## config.mk

```make
export PLATFORM = ihp-sg13g2
export DESIGN_NAME = mc_ctrl
export DESIGN_NICKNAME = d
export VERILOG_FILES = /design/src/rtl/mc_ctrl.sv
export SDC_FILE = /design/constraint.sdc
export NUM_CORES = 1
export LEC_CHECK = 0
export ABC_AREA = 1
export BUFFER_PORTS_ARGS = -buffer_cell sg13g2_buf_2
export CAP_MARGIN = 20
export CORE_AREA = 25 25 88 91
export DETAILED_ROUTE_END_ITERATION = 12
export DIE_AREA = 0 0 113 116
export PLACE_DENSITY_LB_ADDON = 0.1
export SLEW_MARGIN = 25
export SYNTH_ARGS = -nofsm -noshare
export SYNTH_HDL_FRONTEND = slang
export SYNTH_SLANG_ARGS = --single-unit
```

## constraint.sdc

```tcl
create_clock -name clk -period 1.75 [get_ports clk]
set_input_delay 0.0875 -clock clk [delete_from_list [all_inputs] [get_ports clk]]
set_output_delay 0.0875 -clock clk [all_outputs]
set_load 0.01 [all_outputs]
```

## src/rtl/mc_ctrl.sv

```systemverilog
// mc_ctrl: multi-cycle control sequencer for the MIPS datapath.
// Steps every instruction through FETCH/DECODE/EXE/MEM/WB and emits the
// per-state strobes for PC, IR, register file, ALU and data memory.
//
// Ports:
//   clk, rst            clock; synchronous active-low reset
//   op, funct, rt       instruction fields from the instruction register
//   zero, sign          ALU zero flag and busA[31], for branch resolution
//   mem_ready           data memory completes the access this cycle
//   pcWr, pcSrc, irWr   PC load / PC source select / IR load
//   regWr, regDst,      register file write enable, destination select,
//   memToReg            write-back source select
//   memRd, memWr        data memory requests
//   aluSrcB, extOp,     ALU operand B select, immediate extension mode,
//   aluOp               ALU operation
//   illegal             sticky undefined-instruction flag
//   state               current FSM state (debug)
//
// Build option: define MC_PERF_CNT_EN to add cyc_cnt/ins_cnt performance
// counters (cycles and retired instructions, both frozen in TRAP).
module mc_ctrl #(
  parameter int unsigned RA_IDX = 31,
  parameter int unsigned ST_W   = 3
) (
  input  logic            clk,
  input  logic            rst,
  input  logic [5:0]      op,
  input  logic [5:0]      funct,
  input  logic [4:0]      rt,
  input  logic            zero,
  input  logic            sign,
  input  logic            mem_ready,
  output logic            pcWr,
  output logic [1:0]      pcSrc,
  output logic            irWr,
  output logic            regWr,
  output logic [1:0]      regDst,
  output logic [1:0]      memToReg,
  output logic            memRd,
  output logic            memWr,
  output logic            aluSrcB,
  output logic            extOp,
  output logic [4:0]      aluOp,
  output logic            illegal,
  output logic [ST_W-1:0] state
`ifdef MC_PERF_CNT_EN
  ,
  output logic [31:0]     cyc_cnt,
  output logic [31:0]     ins_cnt
`endif
);

  // Elaboration-time sanity checks on the parameters
  if (ST_W < 3) begin : g_st_w_chk
    $error("mc_ctrl: ST_W must be at least 3");
  end
  if (RA_IDX > 31) begin : g_ra_idx_chk
    $error("mc_ctrl: RA_IDX must index one of 32 registers");
  end

  localparam logic [2:0] S_FETCH  = 3'd0;
  localparam logic [2:0] S_DECODE = 3'd1;
  localparam logic [2:0] S_EXE    = 3'd2;
  localparam logic [2:0] S_MEM    = 3'd3;
  localparam logic [2:0] S_ALUWB  = 3'd4;
  localparam logic [2:0] S_MEMWB  = 3'd5;
  localparam logic [2:0] S_TRAP   = 3'd6;

  localparam logic [5:0] OP_RTYPE  = 6'b000000;
  localparam logic [5:0] OP_REGIMM = 6'b000001;
  localparam logic [5:0] OP_J      = 6'b000010;
  localparam logic [5:0] OP_JAL    = 6'b000011;
  localparam logic [5:0] OP_BEQ    = 6'b000100;
  localparam logic [5:0] OP_ADDIU  = 6'b001001;
  localparam logic [5:0] OP_ORI    = 6'b001101;
  localparam logic [5:0] OP_LUI    = 6'b001111;
  localparam logic [5:0] OP_LW     = 6'b100011;
  localparam logic [5:0] OP_SW     = 6'b101011;

  localparam logic [5:0] FN_SLL  = 6'b000000;
  localparam logic [5:0] FN_SRL  = 6'b000010;
  localparam logic [5:0] FN_JR   = 6'b001000;
  localparam logic [5:0] FN_ADDU = 6'b100001;
  localparam logic [5:0] FN_SUBU = 6'b100011;
  localparam logic [5:0] FN_AND  = 6'b100100;
  localparam logic [5:0] FN_OR   = 6'b100101;
  localparam logic [5:0] FN_SLT  = 6'b101010;

  localparam logic [4:0] RT_BLTZ = 5'b00000;
  localparam logic [4:0] RT_BGEZ = 5'b00001;

  localparam logic [4:0] ALU_ADD = 5'd0;
  localparam logic [4:0] ALU_SUB = 5'd1;
  localparam logic [4:0] ALU_OR  = 5'd2;
  localparam logic [4:0] ALU_AND = 5'd3;
  localparam logic [4:0] ALU_SLT = 5'd4;
  localparam logic [4:0] ALU_SLL = 5'd5;
  localparam logic [4:0] ALU_SRL = 5'd6;
  localparam logic [4:0] ALU_LUI = 5'd7;

  localparam logic [1:0] PC_SEQ = 2'd0;
  localparam logic [1:0] PC_BR  = 2'd1;
  localparam logic [1:0] PC_JMP = 2'd2;
  localparam logic [1:0] PC_JR  = 2'd3;

  localparam logic [1:0] DST_RT = 2'd0;
  localparam logic [1:0] DST_RD = 2'd1;
  localparam logic [1:0] DST_RA = 2'd2;

  localparam logic [1:0] WB_ALU = 2'd0;
  localparam logic [1:0] WB_DM  = 2'd1;
  localparam logic [1:0] WB_PC  = 2'd2;

  logic [2:0] state_q;
  logic [2:0] state_d;

  logic       fn_ok;
  logic [4:0] r_alu_op;
  logic       r_type, is_alu_r, is_jr, is_j, is_jal, is_beq, is_bgez, is_bltz;
  logic       is_addiu, is_ori, is_lui, is_lw, is_sw, ins_ok;

  // R-type funct decode (jr is handled separately as a jump)
  always_comb begin : r_decode
    fn_ok    = 1'b1;
    r_alu_op = ALU_ADD;
    case (funct)
      FN_ADDU: r_alu_op = ALU_ADD;
      FN_SUBU: r_alu_op = ALU_SUB;
      FN_OR:   r_alu_op = ALU_OR;
      FN_AND:  r_alu_op = ALU_AND;
      FN_SLT:  r_alu_op = ALU_SLT;
      FN_SLL:  r_alu_op = ALU_SLL;
      FN_SRL:  r_alu_op = ALU_SRL;
      default: fn_ok    = 1'b0;
    endcase
  end

  assign r_type   = (op == OP_RTYPE);
  assign is_alu_r = r_type && fn_ok;
  assign is_jr    = r_type && (funct == FN_JR);
  assign is_j     = (op == OP_J);
  assign is_jal   = (op == OP_JAL);
  assign is_beq   = (op == OP_BEQ);
  assign is_bgez  = (op == OP_REGIMM) && (rt == RT_BGEZ);
  assign is_bltz  = (op == OP_REGIMM) && (rt == RT_BLTZ);
  assign is_addiu = (op == OP_ADDIU);
  assign is_ori   = (op == OP_ORI);
  assign is_lui   = (op == OP_LUI);
  assign is_lw    = (op == OP_LW);
  assign is_sw    = (op == OP_SW);
  assign ins_ok   = is_alu_r | is_jr | is_j | is_jal | is_beq | is_bgez | is_bltz |
                    is_addiu | is_ori | is_lui | is_lw | is_sw;

  // Next state and strobes; a cycle with rst=0 sampled emits no strobes at all
  always_comb begin : fsm_comb
    state_d  = state_q;
    pcWr     = 1'b0;
    pcSrc    = PC_SEQ;
    irWr     = 1'b0;
    regWr    = 1'b0;
    regDst   = DST_RT;
    memToReg = WB_ALU;
    memRd    = 1'b0;
    memWr    = 1'b0;
    aluSrcB  = 1'b0;
    extOp    = 1'b0;
    aluOp    = ALU_ADD;
    if (rst) begin
      case (state_q)
        S_FETCH: begin
          irWr    = 1'b1;
          pcWr    = 1'b1;
          state_d = S_DECODE;
        end
        S_DECODE: begin
          if (is_j || is_jal) begin
            pcWr    = 1'b1;
            pcSrc   = PC_JMP;
            state_d = S_FETCH;
            if (is_jal) begin
              // link value is the PC already advanced during FETCH
              regWr    = 1'b1;
              regDst   = DST_RA;
              memToReg = WB_PC;
            end
          end else if (is_jr) begin
            pcWr    = 1'b1;
            pcSrc   = PC_JR;
            state_d = S_FETCH;
          end else if (ins_ok) begin
            state_d = S_EXE;
          end else begin
            state_d = S_TRAP;
          end
        end
        S_EXE: begin
          state_d = S_ALUWB;
          if (is_alu_r) begin
            aluOp = r_alu_op;
          end else if (is_addiu) begin
            aluSrcB = 1'b1;
            extOp   = 1'b1;
          end else if (is_ori) begin
            aluOp   = ALU_OR;
            aluSrcB = 1'b1;
          end else if (is_lui) begin
            aluOp   = ALU_LUI;
            aluSrcB = 1'b1;
          end else if (is_lw || is_sw) begin
            aluSrcB = 1'b1;
            extOp   = 1'b1;
            state_d = S_MEM;
          end else if (is_beq) begin
            aluOp   = ALU_SUB;
            pcWr    = zero;
            pcSrc   = PC_BR;
            state_d = S_FETCH;
          end else if (is_bgez || is_bltz) begin
            pcWr    = is_bgez ? ~sign : sign;
            pcSrc   = PC_BR;
            state_d = S_FETCH;
          end else begin
            state_d = S_TRAP;
          end
        end
        S_MEM: begin
          // keep the address computation and request steady until memory is ready
          aluSrcB = 1'b1;
          extOp   = 1'b1;
          memRd   = is_lw;
          memWr   = is_sw;
          if (mem_ready) begin
            state_d = is_lw ? S_MEMWB : S_FETCH;
          end
        end
        S_ALUWB: begin
          regWr   = 1'b1;
          regDst  = r_type ? DST_RD : DST_RT;
          state_d = S_FETCH;
        end
        S_MEMWB: begin
          regWr    = 1'b1;
          memToReg = WB_DM;
          state_d  = S_FETCH;
        end
        S_TRAP:  state_d = S_TRAP;
        default: state_d = S_FETCH;
      endcase
    end
  end

  // State register and sticky illegal flag
  always_ff @(posedge clk) begin
    if (!rst) begin
      state_q <= S_FETCH;
      illegal <= 1'b0;
    end else begin
      state_q <= state_d;
      if (state_d == S_TRAP) begin
        illegal <= 1'b1;
      end
    end
  end

  assign state = ST_W'(state_q);

`ifdef MC_PERF_CNT_EN
  // Cycle and retired-instruction counters, frozen once trapped
  always_ff @(posedge clk) begin
    if (!rst) begin
      cyc_cnt <= 32'd0;
      ins_cnt <= 32'd0;
    end else if (state_q != S_TRAP) begin
      cyc_cnt <= cyc_cnt + 32'd1;
      if ((state_q != S_FETCH) && (state_d == S_FETCH)) begin
        ins_cnt <= ins_cnt + 32'd1;
      end
    end
  end
`endif

endmodule

```

==> reports/qor.txt, run 1 <==
setup repair bufs after CTS: 0
Hold Startpoint: rst
final worst path period share: 66.3%
LEAKAGE: 0.139 uW
routability congestion estimate: 0.533
Avg Vias per Cell: 5.30
Netlist cell types: 24
max-fanout violation count: 0
n_taps: 0
Iter 0 DRT Violations: 113
clock buffer depth: 2
Final Hold Slack: 0.166 ns
critical path arrival: 1.07 ns
# diodes: 0
CTS HTree Levels: 1
CP Launch Type: register
total gr overflow: 0
Hold/Removal Path Class: in -> reg
clk_skew: 0.00266 ns
Yosys reg bits: 4
endpoints failing setup: 0
total core area: 4010 um^2
CP peak stage delay: 0.23 ns
final wirelength: 4180 um
Crit Reg-Reg Startpoint: state[0]
worst skew pair latency: 0.14 ns
fin. max-slew vios: 0
WP data required: 1.66 ns
clock sink count: 4
IO Port Bufs: 41
Critical Path Sink Type: output pin
clock slew at reported path FFs: 0.03 ns
status: complete, no violations
Cell Area, Synth: 1480 um^2
sequential share of the synthesized area: 13.3%
CP cell instances: inv_2, nand3_1, nor2_2, inv_1, o21ai_1, buf_2
pwr/cell area: 181 nW/um^2
final hold violations: 0
Syn-to-layout area delta: 27.5%
share of post-route cells with drive strength above 1: 33.0%
clk root buf: buf_2
Gate Count Post-Synth: 161
largest net degree at the start of global routing: 8
max_cap viols: 0
kind of critical path: reg -> out
critical path peak fanout: 6
slowest CP cell: dfrbpq_1
total power: 340 uW
detailed placement HPWL: 3770 um
layout net count: 230
Initial Utilization: 36.8%
mean area per synthesized cell: 9.17 um^2
Slew headroom: 93.1%
setup TNS: 0 ns
CTS tree: done
first-pass GRT wire length: 6490 um
vias in the first global route: 1,129
Yosys warnings: 1
remaining antenna violation count: 0
Vias: 1,092
drc violations: 0
RSZ-0062 raised after global routing: false
Total Routing Usage GR: 4.33%
die area: 13,100 um^2
Peak Freq: 862 MHz
I/O pin count: 44
die height: 116 um
number of cells after detailed placement: 203
PostCTS Resize Cnt: 0
Post-Layout Cell Count: 206
Setup crit start: state[0]
num rows: 17
worst slew pin tran: 0.173 ns
Routed WL per cell: 20.3 um
TritonCTS Buffers: 3
Tmin final: 1.16 ns
Peak VDD IR: 1.84 mV
initial antenna violation count: 0
Hold Buf Count CTS: 0
Die W: 113 um
Initial DRT Pass Iterations: 4
cells in the final DEF, fill, tap and decap left out, drive strengths merged:
cell type and count:
nor2b 3, nand3 16, nand4 1, nand2b 2, a21oi 11, a22oi 1, xor2 1, nor2 37
buf 44, tielo 2, dfrbpq 4, a21o 1, nor3 5, inv 24, nor4 1, tiehi 4
nand2 41, and2 3, o21ai 5
final timing paths:
check | endpoint | slack (ns) | cells past startpoint
setup / recovery | pcSrc[0] | 0.59 | 6
hold / removal | illegal | 0.17 | 3
setup reg to reg | illegal | 0.68 | 10
hold reg to reg | illegal | 0.30 | 2
stage by stage:
| stage | util [%] | worst slack, ns | cell area, um^2 |
|---|---|---|---|
| finish | 47.0 | 0.589 | 1880 |
| global route | 47.0 | 0.478 | 1880 |
| CTS | 47.0 | 0.578 | 1880 |
| detailed placement | 46.3 | 0.683 | 1860 |
| global placement | 46.3 | 0.679 | 1860 |
| floorplan | - | 0.818 | 1510 |
metal layers:
metal / vias up / track usage (%) / wire length, um / part of all wire [%]
Metal1: 591 / - / - / -
Metal2: 490 / 10.2 / 2150 / 51
Metal3: 11 / 7.39 / 2000 / 48
Metal4: 0 / 0 / 34 / 0.81
Metal5: - / 0 / 0 / 0
layout make-up:
type	instances	area, um^2
inverters	24	140
clock buffers	3	27.2
tie cells	6	43.5
fillers	267	2130
flip-flops and latches	4	196
repair buffers	41	372
multi-input cells	128	1100
critical path, delay by kind of cell (launching register included):
| kind | cells | cell delay (ns) |
|---|---|---|
| buf+inv | 3 | 0.29 |
| simple gates | 2 | 0.28 |
| compound gates | 1 | 0.13 |
| flops | 1 | 0.23 |
kinds of logic after synthesis:
group / after synthesis / share of synthesized area [%]
xor+xnor: 1 / 0.983
compound gates: 18 / 12.2
buf+inv: 27 / 10.9
flops: 4 / 13.3
simple gates: 109 / 61.7
other cells: 2 / 0.983
registers in the layout (all words and copies together) (netlist names):
signal,flops
illegal,1
state,3
synthesized netlist by cell type (all sizes together):
library cell / count / share of area, %
nand2: 41 / 22
nor2: 37 / 21
inv: 24 / 9.5
nand3: 16 / 9.8
a21oi: 11 / 7.5
nor3: 5 / 3.1
o21ai: 5 / 3.1
dfrbpq: 4 / 13
and2: 3 / 2.0
buf: 3 / 1.5
nor2b: 3 / 1.8
nand2b: 2 / 1.2
a21o: 1 / 0.86
a22oi: 1 / 0.73
nand4: 1 / 0.74
nor4: 1 / 0.74
tiehi: 1 / 0.49
tielo: 1 / 0.49
xor2: 1 / 0.98
where the power goes:
| part | internal (uW) | switching, uW |
|---|---|---|
| combinational | 55.5 | 81.3 |
| sequential | 139 | 8.90 |
| clock | 33.4 | 21.9 |
Note: power is estimated with default switching activity, not from simulation.
==> run 2: changes to the inputs <==
Clock period 1.75 ns to 1 ns, I/O delays scaled along.
==> run 2 against run 1 <==
Effect of this change:
- the run now ends with negative setup slack unresolved
- critical endpoint is now extOp
- clock power increased by 78%
- critical path depth increased by 1
- cell area is 12% higher
- total power rose by 92%
- die area unchanged
==> reports/qor.txt, run 2 (synthesis results as in run 1) <==
Critical Path Sink Type: output pin
critical path arrival: 0.97 ns
fillers: 274
kind of critical path: reg -> out
Tmin final: 1.02 ns
Peak VDD IR: 5.07 mV
PnR worst setup slack: -0.0161 ns
r2r setup slk: -0.01 ns
CP peak stage delay: 0.21 ns
Peak Freq: 984 MHz
routability congestion estimate: 0.537
clock buffer depth: 2
pwr/cell area: 310 nW/um^2
LEAKAGE: 0.125 uW
Initial Utilization: 36.8%
fin. max-slew vios: 0
die height: 116 um
endpoints failing setup: 3
total gr overflow: 0
largest net degree at the start of global routing: 8
final wirelength: 4430 um
most common cell after layout, fill and taps aside: buf_2
max reg flops: 3
final hold violations: 0
# diodes: 0
share of post-route cells with drive strength above 1: 39.9%
clock sink count: 4
detailed placement HPWL: 3750 um
area of all sequential standard cells: 201 um^2
Initial DRT Pass Iterations: 4
setup TNS: -0.0286 ns
max-fanout violation count: 0
Hold/Removal Path Class: in -> reg
clock slew at reported path FFs: 0.03 ns
worst skew pair latency: 0.13 ns
CTS HTree Levels: 1
WP data required: 0.95 ns
commonest non-fill, non-tap cells in the layout: 47 x buf_2, 33 x nand2_1, 23 x nor2_1
clk root buf: buf_2
slowest CP cell: dfrbpq_2
Place WS: -0.00212 ns
Routed WL per cell: 19.9 um
Final Hold Slack: 0.126 ns
CP delay by family, top: simple AND/OR/NAND/NOR gates
CP Launch Type: register
first-pass GRT wire length: 6570 um
Crit Reg-Reg Endpoint: illegal
max_cap viols: 0
RSZ-0062 raised after global routing: true
drc violations: 0
final instance area: 2100 um^2
TritonCTS Buffers: 3
Hold Startpoint: rst
CTS tree: done
worst slew pin tran: 0.177 ns
remaining antenna violation count: 0
status: finished with violations
crit path buf inv count: 3
failing checks: negative setup slack
CP cell instances: inv_4, nand3_1, nor2_2, buf_1, a21oi_2, nand2_1, buf_2
vias in the first global route: 1,115
total core area: 4010 um^2
Crit Reg-Reg Startpoint: state[0]
Die W: 113 um
hold path depth: 3
num rows: 17
initial antenna violation count: 0
Worst Hold End: illegal
die area: 13,100 um^2
Vias: 1,141
I/O pin count: 44
DP Area: 1900 um^2
critical path peak fanout: 4
n_taps: 0
Total Routing Usage GR: 4.41%
Syn-to-layout area delta: 42.5%
cell count of the worst reg-to-reg path: 9
clk_skew: 0.00260 ns
Slew headroom: 92.9%
IO Port Bufs: 41
final worst path period share: 102%
layout net count: 247
area of the multi-input gates: 1160 um^2
Iter 0 DRT Violations: 69
Avg Vias per Cell: 5.12
-- run 2: worst max path at each step --
stage	start	cells after the start	end	slack, ns
2_1_floorplan	state[0]	10	illegal	0.07
3_3_place_gp	state[2]	10	illegal	-0.01
3_5_place_dp	state[2]	10	illegal	-0.002
4_1_cts	state[0]	8	pcWr	-0.002
5_1_grt	state[2]	8	illegal	-0.09
6_report	state[2]	7	extOp	-0.02
-- run 2: worst reg2reg max path, stage delays in order (launching register included) --
cell and delay [ns]:
dfrbpq_2 0.21, buf_8 0.08, nand3_1 0.12, buf_2 0.12, inv_1 0.04, a21oi_1 0.07
and2_1 0.10, a21oi_2 0.07, nand2_2 0.06, nand2_2 0.03
-- run 2: where the power goes --
part	internal [uW]	switching, uW
registers	247	17.1
clock network	58.5	39.8
logic	127	162
-- run 2: area by class of cell --
| type | instances | share of cell area, % |
|---|---|---|
| inverters | 24 | 7.24 |
| multi-input cells | 128 | 55.3 |
| flip-flops and latches | 4 | 9.57 |
| repair buffers | 58 | 24.6 |
| tie cells | 6 | 2.07 |
| clock buffers | 3 | 1.29 |
-- run 2: layer usage --
layer / share of wire, % / vias to the layer above / wire length, um / global-route usage (%)
Metal1: - / 620 / - / -
Metal2: 53 / 497 / 2360 / 10.7
Metal5: 0 / - / 0 / 0
Metal3: 45 / 24 / 1980 / 7.25
Metal4: 2.1 / 0 / 93 / 0
-- run 2: timing repair --
action	4_1_cts	5_1_grt
endpoints found under the setup margin	9	16
pin swaps	6	14
resized for setup	7	16
endpoints found under the hold margin	0	0
hold buffers	0	0
setup buffers	3	8
-- run 2: metrics by stage --
stage                     instances  util, %  total power [uW]
after global placement          209     47.4               509
after floorplan                 165        -               397
after CTS                       215     49.2               618
after global routing            223     52.5               698
final                           223     52.5               652
after detailed placement        209     47.4               509
==> run 3: changes to the inputs <==
Settings changed: HOLD_SLACK_MARGIN from default to 0.03, PLACE_DENSITY from default to 0.72, PLACE_DENSITY_LB_ADDON 0.1 to default.
==> run 3 against run 2 <==
Effect of this change:
- the flow still finishes with violations (negative setup slack)
- clock power up 8%
- cell count down 0.45%
- die area unchanged
- sequential share of layout area up 0.18 points
- sequential power about the same
- total power down 1.1%
- maximum frequency down 2.0%
- combinational power down 4%
==> reports/qor.txt, run 3 (synthesis results as in run 1) <==
pwr/cell area: 312 nW/um^2
DR WL Metal4: 77 um
Metal2 wire length: 2570 um
n_taps: 0
Initial Utilization: 36.8%
worst skew pair latency: 0.14 ns
CTS tree: done
drc violations: 0
vias in the first global route: 1,135
Critical Path Sink Type: register
remaining antenna violation count: 0
Tmin final: 1.04 ns
clk root buf: buf_2
Peak VDD IR: 3.90 mV
Metal3 Routed Length: 1720 um
TritonCTS Buffers: 3
Iter 0 DRT Violations: 86
Peak Freq: 964 MHz
max-fanout violation count: 0
# diodes: 0
clk_skew: 0.00672 ns
critical path peak fanout: 4
max_cap viols: 0
num rows: 17
Avg Vias per Cell: 5.01
share of post-route cells with drive strength above 1: 38.7%
RSZ-0062 raised after global routing: true
status: finished with violations
first-pass GRT wire length: 6820 um
layout net count: 246
Slew headroom: 93.1%
clock sink count: 4
CP cell instances: buf_1, nand3_1, buf_1, inv_1, a21oi_1, and2_2, a21oi_2, nand2_2, nand2_2
I/O pin count: 44
crit path buf inv count: 3
Initial DRT Pass Iterations: 4
WP data required: 1.03 ns
Die W: 113 um
detailed placement HPWL: 3740 um
largest net degree at the start of global routing: 8
Syn-to-layout area delta: 39.9%
worst slew pin tran: 0.174 ns
final worst path period share: 104%
CP Launch Type: register
slowest CP cell: dfrbpq_2
CTS HTree Levels: 1
DP Area: 1890 um^2
die area: 13,100 um^2
routability congestion estimate: 0.555
Hold Buf Count CTS: 0
Vias: 1,113
fin. max-slew vios: 0
clock slew at reported path FFs: 0.04 ns
setup TNS: -0.0396 ns
clock buffer depth: 2
failing checks: negative setup slack
number of cells after detailed placement: 208
critical path arrival: 1.07 ns
kind of critical path: reg -> reg
commonest non-fill, non-tap cells in the layout: 46 x buf_2, 32 x nand2_1, 24 x nor2_1
Hold/Removal Path Class: in -> reg
most common cell after layout, fill and taps aside: buf_2
final instance area: 2070 um^2
Post-Layout Cell Count: 222
Total Routing Usage GR: 4.57%
IO Port Bufs: 41
PnR worst setup slack: -0.0369 ns
LEAKAGE: 0.125 uW
die height: 116 um
Routed WL per cell: 19.7 um
CP delay by family, top: simple AND/OR/NAND/NOR gates
initial antenna violation count: 0
final hold violations: 0
final wirelength: 4370 um
total core area: 4010 um^2
CP peak stage delay: 0.21 ns
max reg flops: 3
total gr overflow: 0
endpoints failing setup: 2
## run 3: layout make-up
class | instances | area [um^2]
clock buffers | 3 | 27.2
fillers | 276 | 1940
inverters | 24 | 151
multi-input cells | 128 | 1150
flip-flops and latches | 4 | 201
tie cells | 6 | 43.5
repair buffers | 57 | 492
## run 3: final timing paths
kind	from	slack, ns	cells past startpoint	endpoint
hold reg to reg	illegal	0.32	2	illegal
setup / recovery	state[0]	-0.04	9	illegal
hold / removal	rst	0.13	3	illegal
setup reg to reg	state[0]	-0.04	9	illegal
## run 3: per-stage QoR
stage,total power (uW),worst slack (ns),utilization [%],hold WS [ns]
6_report,645,-0.0369,51.5,0.125
5_1_grt,688,-0.0930,51.5,0.131
4_1_cts,628,0.00342,49.4,0.126
3_5_place_dp,502,0.00416,47.2,0.276
3_3_place_gp,500,0.00855,47.2,0.270
2_1_floorplan,397,0.0681,-,0.161
## run 3: repair_timing
| item | CTS | global route |
|---|---|---|
| setup endpoints to repair | 14 | 13 |
| setup buffers | 4 | 7 |
| pin swaps | 5 | 9 |
| gates resized for setup | 10 | 10 |
## run 3: tightest hold or removal path, stage by stage
cell     delay [ns]
buf_2          0.08
nand2_1        0.05
nand2_2        0.05
## run 3: power by group
group	internal, uW	switching (uW)	total, uW
clock network	58.7	46.8	106
registers	247	16.3	263
logic	118	158	276
total	424	221	645
## run 3: routing by layer
layer / vias up / GRT usage (%) / share of wire, %
Metal1: 619 / - / -
Metal2: 469 / 12.3 / 59
Metal3: 25 / 6.58 / 39
Metal4: 0 / 0 / 1.8
Metal5: - / 0 / 0
